--- src/rtl/compare_seq_pkg.sv ---
// Shared types and helpers for the vector compare sequencer:
// FSM state encoding, settle-time limits and the saturating counter step.
package compare_seq_pkg;

  typedef enum logic [2:0] {
    IDLE  = 3'd0,
    FETCH = 3'd1,
    WAIT  = 3'd2,
    CHECK = 3'd3,
    DONE  = 3'd4
  } state_t;

  // Settle time is held in an 8-bit down-counter.
  localparam int SETTLE_MIN = 1;
  localparam int SETTLE_MAX = 255;
  localparam int TIMER_W    = 8;

  // Counters are handled through a 64-bit helper, so CNT_W may not exceed it.
  localparam int CNT_W_MAX  = 64;

  // Increment that sticks at max_value instead of wrapping.
  function automatic logic [63:0] sat_inc(input logic [63:0] value,
                                          input logic [63:0] max_value);
    return (value >= max_value) ? value : value + 64'd1;
  endfunction

endpackage

--- src/rtl/settle_timer.sv ---
// Loadable 8-bit down-counter used to time the DUT settle interval.
// load has priority over en; the count holds once it reaches zero.
module settle_timer
  import compare_seq_pkg::*;
(
  input  logic               clock,
  input  logic               reset_n,
  input  logic               load,
  input  logic [TIMER_W-1:0] load_val,
  input  logic               en,
  output logic               zero
);

  logic [TIMER_W-1:0] count;

  // Load on request, otherwise count down while enabled and not yet empty.
  always_ff @(posedge clock or negedge reset_n) begin
    if (!reset_n) begin
      count <= '0;
    end else if (load) begin
      count <= load_val;
    end else if (en && (count != '0)) begin
      count <= count - 1'b1;
    end
  end

  assign zero = (count == '0);

endmodule

--- src/rtl/vector_compare_seq.sv ---
// Stimulus/compare sequencer: fetches {stimulus, expected} records from a
// pattern source, drives the stimulus onto the circuit under test, waits the
// settle time, samples and compares the response, and keeps run statistics.
// Optional build macro: COMPARE_MASK_EN adds a per-vector compare mask port
// (pat_mask); without it every output bit is compared.
module vector_compare_seq
  import compare_seq_pkg::*;
#(
  parameter int STIM_W = 2,
  parameter int EXP_W  = 1,
  parameter int SETTLE = 19,
  parameter int CNT_W  = 16
) (
  input  logic              clock,
  input  logic              reset_n,
  input  logic              start,
  input  logic              abort,
  input  logic              pat_valid,
  output logic              pat_ready,
  input  logic [STIM_W-1:0] pat_stim,
  input  logic [EXP_W-1:0]  pat_expect,
`ifdef COMPARE_MASK_EN
  input  logic [EXP_W-1:0]  pat_mask,
`endif
  input  logic              pat_last,
  output logic [STIM_W-1:0] dut_stim,
  input  logic [EXP_W-1:0]  dut_out,
  output logic              busy,
  output logic              done,
  output logic              pass,
  output logic              mismatch,
  output logic [CNT_W-1:0]  vec_count,
  output logic [CNT_W-1:0]  err_count,
  output logic [CNT_W-1:0]  first_err_idx,
  output logic              first_err_vld
);

  // Elaboration-time guard on the configuration.
  if ((SETTLE < SETTLE_MIN) || (SETTLE > SETTLE_MAX)) begin : g_bad_settle
    $error("vector_compare_seq: SETTLE must be within 1..255");
  end
  if ((CNT_W < 1) || (CNT_W > CNT_W_MAX)) begin : g_bad_cnt_w
    $error("vector_compare_seq: CNT_W must be within 1..64");
  end

  // One vector spans FETCH (1 cycle) + WAIT (SETTLE-1 cycles) + CHECK
  // (1 cycle), so the response is sampled SETTLE edges after the stimulus
  // update. The timer is loaded so that it reaches zero in the last WAIT
  // cycle; with SETTLE==1 there is no WAIT cycle and FETCH goes to CHECK.
  localparam logic [TIMER_W-1:0] TMR_LOAD  = (SETTLE >= 2) ? TIMER_W'(SETTLE - 2) : '0;
  localparam logic               SKIP_WAIT = (SETTLE == 1);
  localparam logic [63:0]        CNT_ONES  = 64'({CNT_W{1'b1}});

  state_t             state;
  logic [EXP_W-1:0]   exp_q;
  logic               last_q;
  logic [EXP_W-1:0]   diff;
  logic               fail;
  logic               accept;
  logic               tmr_zero;

`ifdef COMPARE_MASK_EN
  logic [EXP_W-1:0]   mask_q;

  // Latch the compare mask alongside the expected value.
  always_ff @(posedge clock or negedge reset_n) begin
    if (!reset_n) begin
      mask_q <= '0;
    end else if (accept) begin
      mask_q <= pat_mask;
    end
  end

  assign diff = (dut_out ^ exp_q) & mask_q;
`else
  assign diff = dut_out ^ exp_q;
`endif

  assign fail   = |diff;
  assign accept = (state == FETCH) && pat_valid && !abort;

  settle_timer u_settle_timer (
    .clock    (clock),
    .reset_n  (reset_n),
    .load     (accept),
    .load_val (TMR_LOAD),
    .en       (state == WAIT),
    .zero     (tmr_zero)
  );

  // Sequencer FSM together with the stimulus, latched record and run counters.
  always_ff @(posedge clock or negedge reset_n) begin
    if (!reset_n) begin
      state         <= IDLE;
      dut_stim      <= '0;
      exp_q         <= '0;
      last_q        <= 1'b0;
      mismatch      <= 1'b0;
      vec_count     <= '0;
      err_count     <= '0;
      first_err_idx <= '0;
      first_err_vld <= 1'b0;
    end else begin
      mismatch <= 1'b0;
      if (abort) begin
        // Abort leaves counters and stimulus as they are and skips any compare.
        state <= IDLE;
      end else begin
        case (state)
          IDLE, DONE: begin
            if (start) begin
              vec_count     <= '0;
              err_count     <= '0;
              first_err_idx <= '0;
              first_err_vld <= 1'b0;
              state         <= FETCH;
            end
          end
          FETCH: begin
            if (pat_valid) begin
              dut_stim <= pat_stim;
              exp_q    <= pat_expect;
              last_q   <= pat_last;
              state    <= SKIP_WAIT ? CHECK : WAIT;
            end
          end
          WAIT: begin
            if (tmr_zero) begin
              state <= CHECK;
            end
          end
          CHECK: begin
            vec_count <= CNT_W'(sat_inc(64'(vec_count), CNT_ONES));
            if (fail) begin
              err_count <= CNT_W'(sat_inc(64'(err_count), CNT_ONES));
              mismatch  <= 1'b1;
              if (!first_err_vld) begin
                first_err_vld <= 1'b1;
                first_err_idx <= vec_count;
              end
            end
            state <= last_q ? DONE : FETCH;
          end
          default: state <= IDLE;
        endcase
      end
    end
  end

  assign pat_ready = (state == FETCH);
  assign busy      = (state == FETCH) || (state == WAIT) || (state == CHECK);
  assign done      = (state == DONE);
  assign pass      = (state == DONE) && (err_count == '0);

endmodule
--- config.mk ---
export PLATFORM = ihp-sg13g2
export DESIGN_NAME = vector_compare_seq
export DESIGN_NICKNAME = d
export VERILOG_FILES = /design/src/rtl/compare_seq_pkg.sv /design/src/rtl/settle_timer.sv /design/src/rtl/vector_compare_seq.sv
export SDC_FILE = /design/constraint.sdc
export NUM_CORES = 1
export LEC_CHECK = 0
export BUFFER_PORTS_ARGS = -buffer_cell sg13g2_buf_2
export CAP_MARGIN = 30
export CELL_PAD_IN_SITES_DETAIL_PLACEMENT = 1
export CELL_PAD_IN_SITES_GLOBAL_PLACEMENT = 1
export CORE_MARGIN = 30
export CORE_UTILIZATION = 35
export CTS_BUF_LIST = sg13g2_buf_16
export DETAILED_ROUTE_END_ITERATION = 10
export PLACE_DENSITY_LB_ADDON = 0.1
export SLEW_MARGIN = 20
export SYNTH_ARGS = -nofsm -noshare
export SYNTH_HDL_FRONTEND = slang
export SYNTH_SLANG_ARGS = --single-unit
--- constraint.sdc ---
create_clock -name clock -period 2.97 [get_ports clock]
set_input_delay 0.594 -clock clock [delete_from_list [all_inputs] [get_ports clock]]
set_output_delay 0.594 -clock clock [all_outputs]
set_load 0.02 [all_outputs]
--- ihp-sg13g2_excerpts/config.mk ---
# Some lines of ihp-sg13g2/config.mk
# A value set with ?= is a default, which the design's own settings replace.
export DONT_USE_CELLS += \
sg13g2_lgcp_1 \
sg13g2_sighold \
sg13g2_slgcp_1 \
sg13g2_dfrbp_2
export IO_PLACER_V ?= Metal2
export IO_PLACER_H ?= Metal3
export CORE_MARGIN ?= 17.5
export PLACE_DENSITY ?= 0.65
export MIN_ROUTING_LAYER    ?= Metal2
export MAX_ROUTING_LAYER    ?= Metal5
--- ihp-sg13g2_excerpts/tech.lef ---
# Some lines of ihp-sg13g2/lef/sg13g2_tech.lef
LAYER Metal2
  TYPE ROUTING ;
  DIRECTION VERTICAL ;
  PITCH 0.48 ;
  WIDTH 0.20 ;
END Metal2
LAYER Metal3
  TYPE ROUTING ;
  DIRECTION HORIZONTAL ;
  PITCH 0.42 ;
  WIDTH 0.20 ;
END Metal3
LAYER Metal4
  TYPE ROUTING ;
  DIRECTION VERTICAL ;
  PITCH 0.48 ;
  WIDTH 0.20 ;
END Metal4
LAYER Metal5
  TYPE ROUTING ;
  DIRECTION HORIZONTAL ;
  PITCH 0.42 ;
  WIDTH 0.20 ;
END Metal5
# Some lines of ihp-sg13g2/lef/sg13g2_stdcell.lef
SITE CoreSite
  CLASS CORE ;
  SIZE 0.48 BY 3.78 ;
END CoreSite
--- ihp-sg13g2_excerpts/setRC.tcl ---
# Some lines of ihp-sg13g2/setRC.tcl
# Resistance in kohm and capacitance in pF, per um of wire. Final timing uses extracted values instead.
set_layer_rc -layer Metal2 -resistance 2.53519E-03 -capacitance 1.69121E-04
set_layer_rc -layer Metal3 -resistance 1.54329E-03 -capacitance 1.82832E-04
set_layer_rc -layer Metal4 -resistance 6.31424E-04 -capacitance 1.66454E-04
set_layer_rc -layer Metal5 -resistance 6.84051E-04 -capacitance 8.57431E-05
set_wire_rc -signal -resistance 2.07259E-03 -capacitance 1.73072E-04
set_wire_rc -clock -resistance 2.48603E-03 -capacitance 1.44812E-04
--- ihp-sg13g2_excerpts/cells.lib ---
/* Excerpt of the cell library that the flow read, with its values unchanged. It holds, for a
   selection of cell families, the type with the most total area after synthesis of the first run.
   Some cells of the worst setup path after synthesis of the first run are included. Delay tables
   are given for some arcs of that path. Where several tables fit an arc's edges, the slowest sets
   its delay; tables that set no delay on this path are left out. Everything else is left out. */
/* ihp-sg13g2/lib/sg13g2_stdcell_typ_1p20V_25C.lib */
library (sg13g2_stdcell_typ_1p20V_25C) {
  delay_model : table_lookup;
  capacitive_load_unit (1,pf);
  leakage_power_unit : "1pW";
  time_unit : "1ns";
  voltage_unit : "1V";
  nom_temperature : 25;
  nom_voltage : 1.2;
  operating_conditions (sg13g2_stdcell_typ_1p20V_25C) {
    process : 1;
    temperature : 25;
    voltage : 1.2;
  }
  lu_table_template (TIMING_DELAY_7x7ds1) {
    variable_1 : input_net_transition;
    variable_2 : total_output_net_capacitance;
  }
  cell (sg13g2_dfrbpq_1) {
    area : 48.9888;
    cell_leakage_power : 510.516;
    pin (Q) {
      direction : "output";
      function : "IQ";
      max_capacitance : 0.3;
    }
    pin (CLK) {
      direction : "input";
      capacitance : 0.00276968;
    }
    pin (D) {
      direction : "input";
      capacitance : 0.00141962;
    }
    pin (RESET_B) {
      direction : "input";
      capacitance : 0.00508666;
    }
    ff (IQ,IQN) {
      clear : "RESET_B'";
      clocked_on : "CLK";
      next_state : "D";
    }
  }
  cell (sg13g2_inv_1) {
    area : 5.4432;
    cell_leakage_power : 63.0032;
    pin (Y) {
      direction : "output";
      function : "!(A)";
      max_capacitance : 0.3;
    }
    pin (A) {
      direction : "input";
      capacitance : 0.00286745;
    }
  }
  cell (sg13g2_nand2_1) {
    area : 7.2576;
    cell_leakage_power : 81.2456;
    pin (Y) {
      direction : "output";
      function : "!(A*B)";
      max_capacitance : 0.3;
      timing () {
        related_pin : "B";
        timing_sense : negative_unate;
        timing_type : combinational;
        cell_fall (TIMING_DELAY_7x7ds1) {
          index_1 ("0.0186, 0.0966, 0.174, 0.3294, 0.6408, 1.263, 2.5074");
          index_2 ("0.001, 0.0234, 0.039, 0.0648, 0.108, 0.18, 0.3");
          values ( \
            "0.0350609, 0.128175, 0.191859, 0.297118, 0.473446, 0.766725, 1.25585", \
            "0.0596944, 0.16506, 0.229528, 0.335047, 0.5114, 0.805367, 1.2942", \
            "0.0739712, 0.196359, 0.264002, 0.370969, 0.547623, 0.84148, 1.33094", \
            "0.0923331, 0.247586, 0.323694, 0.43819, 0.618674, 0.913244, 1.40263", \
            "0.116725, 0.327295, 0.421046, 0.55329, 0.750662, 1.05624, 1.54838", \
            "0.151386, 0.445147, 0.56843, 0.735453, 0.970356, 1.31214, 1.83084", \
            "0.202186, 0.606791, 0.781096, 1.00635, 1.30755, 1.72415, 2.31785" \
          );
        }
      }
    }
    pin (A) {
      direction : "input";
      capacitance : 0.00288593;
    }
    pin (B) {
      direction : "input";
      capacitance : 0.00297812;
    }
  }
  cell (sg13g2_nor2_1) {
    area : 7.2576;
    cell_leakage_power : 82.9235;
    pin (Y) {
      direction : "output";
      function : "!(A+B)";
      max_capacitance : 0.3;
    }
    pin (A) {
      direction : "input";
      capacitance : 0.00304068;
    }
    pin (B) {
      direction : "input";
      capacitance : 0.00291906;
    }
  }
  cell (sg13g2_o21ai_1) {
    area : 9.072;
    cell_leakage_power : 126.64;
    pin (Y) {
      direction : "output";
      function : "!((A1+A2)*B1)";
      max_capacitance : 0.3;
    }
    pin (A1) {
      direction : "input";
      capacitance : 0.00337155;
    }
    pin (A2) {
      direction : "input";
      capacitance : 0.0033406;
    }
    pin (B1) {
      direction : "input";
      capacitance : 0.00320963;
    }
  }
  cell (sg13g2_xnor2_1) {
    area : 14.5152;
    pin (Y) {
      direction : "output";
      function : "!(A^B)";
      max_capacitance : 0.3;
      timing () {
        related_pin : "A";
        timing_sense : positive_unate;
        timing_type : combinational;
        when : "B";
        cell_fall (TIMING_DELAY_7x7ds1) {
          index_1 ("0.0186, 0.0966, 0.174, 0.3294, 0.6408, 1.263, 2.5074");
          index_2 ("0.001, 0.0234, 0.039, 0.0648, 0.108, 0.18, 0.3");
          values ( \
            "0.071193, 0.16795, 0.232227, 0.338121, 0.51493, 0.809684, 1.30039", \
            "0.106734, 0.203694, 0.26812, 0.374088, 0.551458, 0.84564, 1.33683", \
            "0.130174, 0.227612, 0.291968, 0.397946, 0.575111, 0.869976, 1.36067", \
            "0.163839, 0.262362, 0.326809, 0.43271, 0.609731, 0.904456, 1.39557", \
            "0.210486, 0.31224, 0.376005, 0.482153, 0.658833, 0.953468, 1.44452", \
            "0.269102, 0.378545, 0.442499, 0.54727, 0.723865, 1.01858, 1.50942", \
            "0.341313, 0.465667, 0.529794, 0.635591, 0.811128, 1.10565, 1.59615" \
          );
        }
      }
    }
    pin (A) {
      direction : "input";
      capacitance : 0.00562179;
    }
    pin (B) {
      direction : "input";
      capacitance : 0.00508831;
    }
  }
}
# Use of the excerpt's cells after synthesis of the first run
# synth_cells_by_type
lib_cell	count	total_area_um2
dfrbpq_1	65	3184.3
o21ai_1	40	362.9
nand2_1	36	261.3
inv_1	36	196.0
nor2_1	24	174.2
xnor2_1	2	29.0
other types (27)	163	1817.7
total	366	6025.3

# Slew, load and delay along the worst setup path after synthesis of the first run
# OpenSTA, ideal clock, no wires.
# synth_path_start
kind	input -> register
input_arrival_ns	0.5940
# synth_path_arcs
lib_cell	pins	edges	in_slew_ns	load_cap_pF	arc_delay_ns	t_out_ns
xnor2_1	A->Y	fall->fall	0.0000	0.0252	0.1670	0.7610
or3_1	C->X	fall->fall	0.1622	0.0026	0.1662	0.9273
buf_2	A->X	fall->fall	0.0355	0.0253	0.1017	1.0289
nor2_2	B->Y	fall->rise	0.0512	0.0212	0.1064	1.1353
buf_2	A->X	rise->rise	0.1091	0.0310	0.1442	1.2795
nand2_1	B->Y	rise->fall	0.0751	0.0031	0.0626	1.3421
o21ai_1	B1->Y	fall->rise	0.0574	0.0014	0.0396	1.3817
# synth_path_end
arrival_time_ns	1.3817
t_required_ns	2.8421
setup_slack_ns	1.4604

==> results of run 1 <==
## worst register-to-register path, stage delays in order (launching register included)
cell and delay [ns]:
dfrbpq_1 0.27, nand3b_1 0.37, or3_1 0.34, nor2_2 0.08
buf_1 0.18, buf_1 0.21, nand2_1 0.09, o21ai_1 0.04
## layout by cell type (no fill, tap or decap), types with 9 or more instances in the layout
master     n
nor4_1    10
nand3_1   17
buf_16    17
a21oi_1   19
nor2_1    24
inv_1     51
a21o_1     9
o21ai_1   40
nand2_1   36
buf_1     19
dfrbpq_1  65
buf_2     66
nor3_1    16
## per-stage QoR
stage | hold slack (ns) | utilization [%]
finish | 0.288 | 44.7
floorplan | 0.267 | -
global placement | 0.278 | 39.6
CTS | 0.288 | 44.7
global route | 0.313 | 44.7
detailed placement | 0.279 | 39.6
## sequential cells by signal, indices dropped and copies added (netlist names)
signal,cells
dut_stim,2
err_count,16
exp_q,1
first_err_idx,16
first_err_vld,1
last_q,1
mismatch,1
state,3
u_settle_timer.count,8
vec_count,16
## cell type report
class                   count  area [um^2]  area share, %
flip-flops and latches     65         3180           42.5
multi-input cells         255         2530           33.7
clock buffers              17          771           10.3
repair buffers             85          737           9.82
inverters                  36          196           2.61
clock inverters            15         81.6           1.09
## worst paths after layout
check                                        start                      end  slack (ns)  cells past startpoint
max                                          abort             err_count[9]        1.04                      7
min                        u_settle_timer.count[7]  u_settle_timer.count[7]        0.29                      1
max reg2reg                               state[1]        first_err_idx[11]        1.26                      7
min reg2reg                u_settle_timer.count[7]  u_settle_timer.count[7]        0.29                      1
max in group asynchronous                  reset_n        first_err_idx[11]        1.68                      4
min in group asynchronous                  reset_n  u_settle_timer.count[5]        0.63                      1
## layer usage
layer / up-vias / GRT usage (%)
Metal1: 1541 / -
Metal4: 0 / 0
Metal3: 14 / 8.00
Metal2: 1320 / 13.2
Metal5: - / 0
## power breakdown
group / switching [W] / internal, W
logic: 0.000149 / 0.0000946
clock network: 0.000338 / 0.000839
registers: 0.0000538 / 0.00131
total: 0.000541 / 0.00224
## cells by family after synthesis
kind of cell,after synthesis,synth area share (%)
xor+xnor,2,0.482
simple gates,163,25.5
compound gates,84,14.1
mux,6,1.81
flops,65,52.8
buf+inv,46,5.18
==> results.md, run 1 <==
* Top cells by count, synth: 65 x dfrbpq_1, 40 x o21ai_1, 36 x inv_1, 36 x nand2_1, 24 x nor2_1
* Pwr Density at 371 mW/mm^2
* Worst setup SP type: primary input
* Tmin final at 1.93 ns
* Crit path max-delay family: compound AO/OA/AOI/OAI gates
* Placed cell area at 0.00665 mm^2
* Crit path capture type: flop
* Reg clk slew, reported paths at 0.02 ns
* Total grt overflow at 0
* CP max-delay cell: a221oi_1
* Top post-synthesis cells by area: dfrbpq_1 53%, o21ai_1 6.0%, nand2_1 4.3%
* Ys Warns at 1
* Ant. Diodes at 0
* Run status: finished with violations
* Max frequency at 519 MHz
* Pwr Total at 0.00278 W
* Global Route Usage Sum at 5.17%
* Finished Cell Area at 0.00750 mm^2
* Clock Latency Late Sink at 0.21 ns
* Worst Hold Class: flop to flop
* Die area at 0.0366 mm^2
* Period utilization at 64.9%
* DP Worst Slack at 0.800 ns
* Pins over their fanout limit at 1
* Top sig layer: Metal4
* DRT Wirelength at 13800 um
* Clk buf depth at 2
* CTS tree: built
* Post-synth top area share at 52.8%
* Post-Place Cells at 441
* MaxCap Viol Count at 0
* Die Height at 191 um
* Post-CTS setup buffer count at 0
* Vias in the first global route at 3112
* Synthesis-to-finish area growth at 24.5%
* H-tree Lvls at 4
* Fin worst setup slack at 1.04 ns
* Worst Max-Slew Pin Slew at 0.569 ns
* Clk_skew at 0.00843 ns
* Setup-failing EPs final at 0
* Bufs and invs on worst path at 2
* Antenna violations before repair at 0
* Sequential cell area fraction in the yosys report at 52.8%
* Via density at 6.08
* # fillers at 1167
* Resize count post-CTS at 0
* CTS Sinks at 65
* I/O Pins at 66
* Arrival time at the worst endpoint at 2.02 ns
* First-pass GRT wire length at 21300 um
* Post-route insts no fill at 473
* TNS Setup at 0 ns
* Pleak at 580 nW
* Ratio of cells with drive above 1 in the final layout at 19.9%
* HPWL Detailed at 10600 um
* Crit path max fanout at 8
* Syn Area/Cell at 16.5 um^2
* WL Metal2 at 7770 um
* Ys flop type: dfrbpq_1
* Metal3 wire length at 5960 um
* # nets final at 470
* Top-count cell post-synth: dfrbpq_1
* Hold buffers post-CTS at 0
* Critical path class: primary input to flop
* Peak VDD IR at 2.98 mV
* Die width at 191 um
* Avg WL per Cell at 29.2 um
* Tap Cells at 0
* Required @ worst endpoint at 3.06 ns
* Final GP Congestion at 0.516
* Cell count after synthesis at 366
* Drc violations at 0
* Starting Density at 35.9%
* Crit-path cells: buf_2 > nor2_1 > a22oi_1 > a221oi_1 > buf_1 > o21ai_1 > a21o_1
* Max incr delay on CP at 0.45 ns
* Post-synthesis register bit count at 65
* Pin count of the biggest net entering global routing at 17
* TritonCTS Buffers at 17
* Synth unique cells at 33
* Max-slew violation count at 0
* Placeable Area at 0.0168 mm^2
* Dominant cell type by area after synthesis: dfrbpq_1
* DR iter-0 viols at 99
* Unrepaired setup endpoints after global routing: no
* Via count at 2875
* Final ANT Viol Nets at 0
* First-pass detailed-route iteration total at 4
* Mapped Area at 0.00603 mm^2
* Metal4 wire len at 66 um
* Syn nets at 376
* Port buffer count at 65
* Root Buffer: buf_16
* Violated checks: max-fanout violations
* Std-Cell Rows at 34
* Slew HR at 77.3%
* Final hold vios at 0
Note: power is estimated with default switching activity, not from simulation.
==> run 2: changes to the inputs <==
ABC_AREA = 1   (was not set)
clock period = 1.7 ns   (was 2.97 ns; I/O delays follow)
==> results.md, run 2 <==
* Run status: finished with violations
* Violated checks: max-fanout violations
* Top-count cell post-synth: nand2_1
* Pwr Total at 0.00550 W (+98%)
* Drc violations at 0 (unchanged)
* Root Buffer: buf_16
* Worst hold slack at 0.277 ns (-0.0104 ns)
* Antenna violations before repair at 0 (unchanged)
* HP Start: u_settle_timer.count[7]
* Ratio of cells with drive above 1 in the final layout at 26.0% (+6.2 points)
* Critical path class: flop to flop
* Critical path depth at 15 (+8)
* Clk_skew at 0.00652 ns (-0.00190 ns)
* I/O Pins at 66 (unchanged)
* Crit path max fanout at 6 (-2)
* Worst setup SP type: flop
* Top cells by count, synth: 101 x nand2_1, 65 x dfrbpq_1, 56 x inv_1
* Bufs and invs on worst path at 1 (-1)
* Pleak at 529 nW (-8.9%)
* Clock Latency Late Sink at 0.21 ns (about the same)
* RR Startpoint: vec_count[2]
* Hold Path Stages at 2 (+1)
* Vias in the first global route at 3272 (+5.1%)
* Post-synth top area share at 53.1% (+0.22 points)
* Final Util at 48.9% (+4.2 points)
* Unrepaired setup endpoints after global routing: yes
* Synth unique cells at 23 (-30%)
* Max-slew violation count at 0 (unchanged)
* Most common cell after layout, fill and taps aside: buf_1
* Die area at 0.0365 mm^2 (-0.29%)
* Ys Warns at 1 (unchanged)
* # nets final at 577 (+23%)
* DR iter-0 viols at 87 (-12%)
* Post-Place Cells at 504 (+14%)
* Syn Area/Cell at 14.7 um^2 (-10%)
* H-tree Lvls at 4 (unchanged)
* XOR/XNOR Fraction of Synth Area at 0.242% (-0.24 points)
* TritonCTS Buffers at 17 (unchanged)
* Worst-case reg-to-reg path depth at 15 (+8)
* Via count at 3132 (+8.9%)
* Slew HR at 90.2% (+13 points)
* Max frequency at 629 MHz
* Total grt overflow at 0 (unchanged)
* Global Route Usage Sum at 5.34% (+0.18 points)
* Period utilization at 93.6%
* Crit path capture type: flop
* CTS tree: built
* Arrival time at the worst endpoint at 1.69 ns (-0.33 ns)
* Ant. Diodes at 0 (unchanged)
* Ys flop type: dfrbpq_1
* Final ANT Viol Nets at 0 (unchanged)
* Port buffer count at 65 (unchanged)
* Most used cell, CP: nand2_2
* Reg2reg setup slack at 0.11 ns (-1.15 ns)
* DRT Wirelength at 14200 um (+3.2%)
* First-pass GRT wire length at 21800 um (+2.5%)
* CP max-delay cell: dfrbpq_2
* Crit-path cells: nand3_1 > nor2_2 > nand2_2 > nor2_2 > nand2_2 > nor2_2 > nand2_2 > nor3_2 > nand2_2 > nor2_2 > nand2_2 > nand2_2 > buf_1 > nand2b_1 > nand2_1
* Compound-gate portion of the synthesized area at 7.92% (-6.2 points)
* Biggest regs: err_count x16, first_err_idx x16, vec_count x16
* Syn nets at 417 (+11%)
* Pwr Density at 670 mW/mm^2 (+81%)
* Via density at 5.40 (-11%)
* Main combinational cell family by area after synthesis: simple AND/OR/NAND/NOR gates
* Synthesis-to-finish area growth at 36.8%
* MaxCap Viol Count at 0 (unchanged)
* Die width at 191 um (-0.14%)
* Peak VDD IR at 7.40 mV (+150%)
* Std-Cell Rows at 34 (unchanged)
* Avg WL per Cell at 24.5 um (-16%)
* Simple-gate share of the synthesized area at 30.2% (+4.6 points)
* Multiplexer area fraction after synthesis at 1.21% (-0.60 points)
* Clk buf depth at 2 (unchanged)
* Pin count of the biggest net entering global routing at 17 (unchanged)
* Reg clk slew, reported paths at 0.02 ns (about the same)
* Placed cell area at 0.00680 mm^2 (+2.3%)
* Sequential cell area fraction in the yosys report at 53.1% (+0.22 points)
* Dominant cell type by area after synthesis: dfrbpq_1
* Starting Density at 35.8% (-0.15 points)
* Tap Cells at 0 (unchanged)
* Reg2reg end: vec_count[12]
* Finished Cell Area at 0.00821 mm^2 (+9.4%)
* Mapped Area at 0.00600 mm^2 (-0.42%)
* CTS Sinks at 65 (unchanged)
* Required @ worst endpoint at 1.80 ns (-1.26 ns)
* Tmin final at 1.59 ns
* Crit path max-delay family: simple AND/OR/NAND/NOR gates
* Top post-synthesis cells by area: dfrbpq_1 53%, nand2_1 12%, inv_1 5.1%
* Final GP Congestion at 0.516 (about the same)
* Worst Hold End: u_settle_timer.count[7]
* Post-route insts no fill at 580 (+23%)
* Max incr delay on CP at 0.19 ns (-0.26 ns)
* Most frequent cells in the layout: 75 x buf_1, 74 x nand2_1, 69 x inv_1
* HPWL Detailed at 10600 um (-0.34%)
* Cell count after synthesis at 407 (+11%)
* Die Height at 191 um (-0.14%)
* Worst Hold Class: flop to flop
* Pins over their fanout limit at 1 (unchanged)
* Worst Max-Slew Pin Slew at 0.245 ns (-0.323 ns)
* Setup-failing EPs final at 0 (unchanged)
* Placeable Area at 0.0168 mm^2 (unchanged)
* Final hold vios at 0 (unchanged)
* First-pass detailed-route iteration total at 4 (unchanged)
* Post-synthesis register bit count at 65 (unchanged)
run 2: changes by cell type after synthesis, sizes merged, moves of 6 or more:
cell	before	now
a21o	9	1
a221oi	7	0
a22oi	8	0
and2	8	0
inv	36	56
nand2	36	109
nand4	8	2
nor2	26	44
nor3	18	33
nor4	12	2
o21ai	40	33
or3	8	0
run 2: worst max path at each step:
| stage | endpoint | start | slack (ns) |
|---|---|---|---|
| final | vec_count[12] | vec_count[2] | 0.11 |
| after global routing | vec_count[12] | vec_count[2] | -0.07 |
| after global placement | err_count[8] | err_count[1] | -0.002 |
| after CTS | err_count[9] | err_count[0] | 0.006 |
| after detailed placement | err_count[7] | err_count[1] | -0.04 |
| after floorplan | vec_count[1] | vec_count[0] | 0.15 |
run 2: layout make-up:
class / instances / area [um^2]
fill: 1194 / 8570
sequential: 65 / 3190
multi-input combinational: 276 / 2500
timing repair buffer: 151 / 1350
clock buffer: 17 / 771
inverter: 56 / 308
clock inverter: 15 / 81.6
run 2: layer usage:
metal	global-route usage [%]	vias up	routed length [um]
Metal5	0	-	0
Metal4	0	0	97
Metal3	8.23	25	6050
Metal2	13.7	1419	8090
Metal1	-	1688	-
run 2: what timing repair did:
item,4_1_cts,5_1_grt
setup endpoints to repair,12,32
pin swaps,4,13
gates resized for setup,4,47
setup buffers,14,32
hold buffers,0,0
cloned,0,0
run 2: power by group:
group,total [W],internal (W),switching [W]
registers,0.00239,0.00231,0.0000734
logic,0.00105,0.000452,0.000602
clock network,0.00206,0.00147,0.000591
run 2: cells by family (layout without fill, tap and decap cells):
| logic type | count (synthesis) | count (layout) |
|---|---|---|
| compound gates | 52 | 52 |
| xor+xnor | 1 | 1 |
| buf+inv | 66 | 239 |
| flops | 65 | 65 |
| mux | 4 | 4 |
| simple gates | 219 | 219 |
run 2: tightest hold or removal path, cell delays in order, from the launching register on:
cell,delay (ns)
dfrbpq_1,0.17
nand2_1,0.04
a21oi_1,0.03
run 2: through the flow:
step / setup TNS [ns] / setup WS, ns
2_1_floorplan: 0 / 0.153
3_3_place_gp: -0.00283 / -0.00216
3_5_place_dp: -0.330 / -0.0443
4_1_cts: 0 / 0.00567
5_1_grt: -0.754 / -0.0665
6_report: 0 / 0.110
==> run 3: changes to the inputs <==
clock period = 1.76 ns   (was 1.7 ns; I/O delays follow)
==> results.md, run 3 (same netlist as run 2, synthesis figures left out) <==
* Run status: finished with violations
* Violated checks: max-fanout violations
* Synthesis-to-finish area growth at 32.5%
* Drc violations at 0 (unchanged)
* Peak VDD IR at 20.8 mV (+180%)
* First-pass GRT wire length at 21200 um (-2.8%)
* Starting Density at 35.8% (unchanged)
* Worst Hold Class: flop to flop
* Worst Max-Slew Pin Slew at 0.260 ns (+0.0150 ns)
* Most common cell after layout, fill and taps aside: nand2_1
* Period utilization at 98.2% (+4.6 points)
* Required @ worst endpoint at 1.84 ns (+0.04 ns)
* Max-slew violation count at 0 (unchanged)
* Multi-input gate area at 0.00241 mm^2 (-3.8%)
* Unrepaired setup endpoints after global routing: yes
* Die Height at 191 um (unchanged)
* Slew HR at 89.6% (-0.60 points)
* Clock Latency Late Sink at 0.21 ns (about the same)
* Via count at 3046 (-2.7%)
* Pin count of the biggest net entering global routing at 17 (unchanged)
* Pleak at 541 nW (+2.2%)
* Clk_skew at 0.00647 ns (-0.0000478 ns)
* Arrival time at the worst endpoint at 1.81 ns (+0.12 ns)
* DR iter-0 viols at 105 (+21%)
* Worst Hold End: u_settle_timer.count[7]
* # nets final at 561 (-2.8%)
* TNS Setup at 0 ns (unchanged)
* HP Start: u_settle_timer.count[7]
* Final hold vios at 0 (unchanged)
* Via density at 5.40 (about the same)
* I/O Pins at 66 (unchanged)
* WL Metal2 at 8040 um (-0.62%)
* Pwr Density at 658 mW/mm^2 (-1.8%)
* Final GP Congestion at 0.517 (+0.25%)
* HPWL Detailed at 10700 um (+0.73%)
* Tmin final at 1.73 ns (+0.138 ns)
* Port buffer count at 65 (unchanged)
* CTS Sinks at 65 (unchanged)
* Pins over their fanout limit at 1 (unchanged)
* CTS tree: built
* Final ANT Viol Nets at 0 (unchanged)
* Total grt overflow at 0 (unchanged)
* Reg clk slew, reported paths at 0.02 ns (about the same)
* First-pass detailed-route iteration total at 4 (unchanged)
* Vias in the first global route at 3238 (-1.0%)
* Worst hold slack at 0.281 ns (+0.00404 ns)
* Clk buf depth at 2 (unchanged)
* Fin worst setup slack at 0.0317 ns (-0.0780 ns)
* Critical path class: flop to flop
* # fillers at 1214 (+1.7%)
* DP Worst Slack at -0.0397 ns (+0.00458 ns)
* Antenna violations before repair at 0 (unchanged)
* Global Route Usage Sum at 5.15% (-0.19 points)
* Metal4 wire len at 42 um (-57%)
* Std-Cell Rows at 34 (unchanged)
* TritonCTS Buffers at 17 (unchanged)
* Worst setup SP type: flop
* Avg WL per Cell at 25.0 um (+1.9%)
* Placeable Area at 0.0168 mm^2 (unchanged)
* Root Buffer: buf_16
* Tap Cells at 0 (unchanged)
* Die area at 0.0365 mm^2 (unchanged)
* Reg2reg setup slack at 0.03 ns (-0.08 ns)
* Crit path capture type: flop
* Setup-failing EPs final at 0 (unchanged)
* Hold Path Stages at 2 (unchanged)
* DRT Wirelength at 14100 um (-0.88%)
* H-tree Lvls at 4 (unchanged)
* Worst-case reg-to-reg path depth at 15 (unchanged)
* Ant. Diodes at 0 (unchanged)
* Die width at 191 um (unchanged)
* Pwr Total at 0.00523 W (-4.8%)
* Crit path max fanout at 6 (unchanged)
* RR Startpoint: vec_count[1]
* MaxCap Viol Count at 0 (unchanged)
* Ratio of cells with drive above 1 in the final layout at 22.5% (-3.5 points)
* Sequential Area at 0.00319 mm^2 (about the same)
* Biggest regs: err_count x16, first_err_idx x16, vec_count x16
* Max frequency at 579 MHz (-8.0%)
* Reg2reg end: vec_count[9]
* Most frequent cells in the layout: 96 x nand2_1, 72 x buf_2, 71 x inv_1
* Metal3 wire length at 6020 um (-0.35%)
run 3: changes by cell type in the layout (fill, tap and decap cells not counted), moves of 2 or more:
cell,change
nor3_2,-2
inv_1,+2
buf_2,+4
buf_1,-17
buf_8,-3
inv_2,-2
nand2_1,+22
nor3_1,+2
nand2_2,-22
run 3: repair_timing:
action | in CTS | in global routing
endpoints found under the setup margin | 11 | 35
hold buffers | 0 | 0
gates resized for setup | 0 | 22
gates cloned | 0 | 0
setup buffers | 2 | 25
pin swaps | 0 | 10
run 3: per-stage QoR:
step	cells	cell area, um^2	util [%]
global placement	505	6800	40.5
finish	564	7950	47.4
CTS	539	7670	45.7
global route	564	7950	47.4
detailed placement	505	6800	40.5
floorplan	407	6000	-
run 3: how the worst max path moves through the flow:
stage	startpoint	to	slack, ns	cells past startpoint
2_1_floorplan	vec_count[0]	vec_count[1]	0.21	15
3_3_place_gp	err_count[0]	err_count[6]	0.03	12
3_5_place_dp	err_count[0]	err_count[1]	-0.04	12
4_1_cts	vec_count[0]	vec_count[5]	0.03	15
5_1_grt	vec_count[1]	vec_count[9]	-0.08	15
6_report	vec_count[1]	vec_count[9]	0.03	15
run 3: layer usage:
layer | up-vias | GRT usage (%) | share of wire (%)
Metal2 | 1372 | 13.2 | 57
Metal3 | 8 | 8.00 | 43
Metal4 | 0 | 0 | 0.30
Metal1 | 1666 | - | -
Metal5 | - | 0 | 0
run 3: area by class of cell:
| class | count | area share [%] |
|---|---|---|
| Clock buffer | 17 | 9.70 |
| Clock inverter | 15 | 1.03 |
| Inverter | 56 | 3.83 |
| Multi-Input combinational cell | 276 | 30.3 |
| Sequential cell | 65 | 40.2 |
| Timing Repair Buffer | 135 | 15.0 |
run 3: critical path, cell delays in order (launching register included):
cell,delay (ns)
dfrbpq_2,0.20
nand3_1,0.14
nor2_2,0.11
nand2_2,0.08
nor2_2,0.07
nand2_2,0.08
nor2_2,0.08
nand2_2,0.09
nor3_2,0.13
nand2_2,0.10
nor2_2,0.07
nand2_2,0.08
nand2_2,0.12
buf_2,0.14
nand2_1,0.08
o21ai_1,0.05
run 3: power by group:
part           internal (W)  switching [W]  total (W)
Clock               0.00142       0.000564    0.00198
Sequential          0.00224      0.0000741    0.00231
Combinational      0.000386       0.000554   0.000941
Total               0.00404        0.00119    0.00523
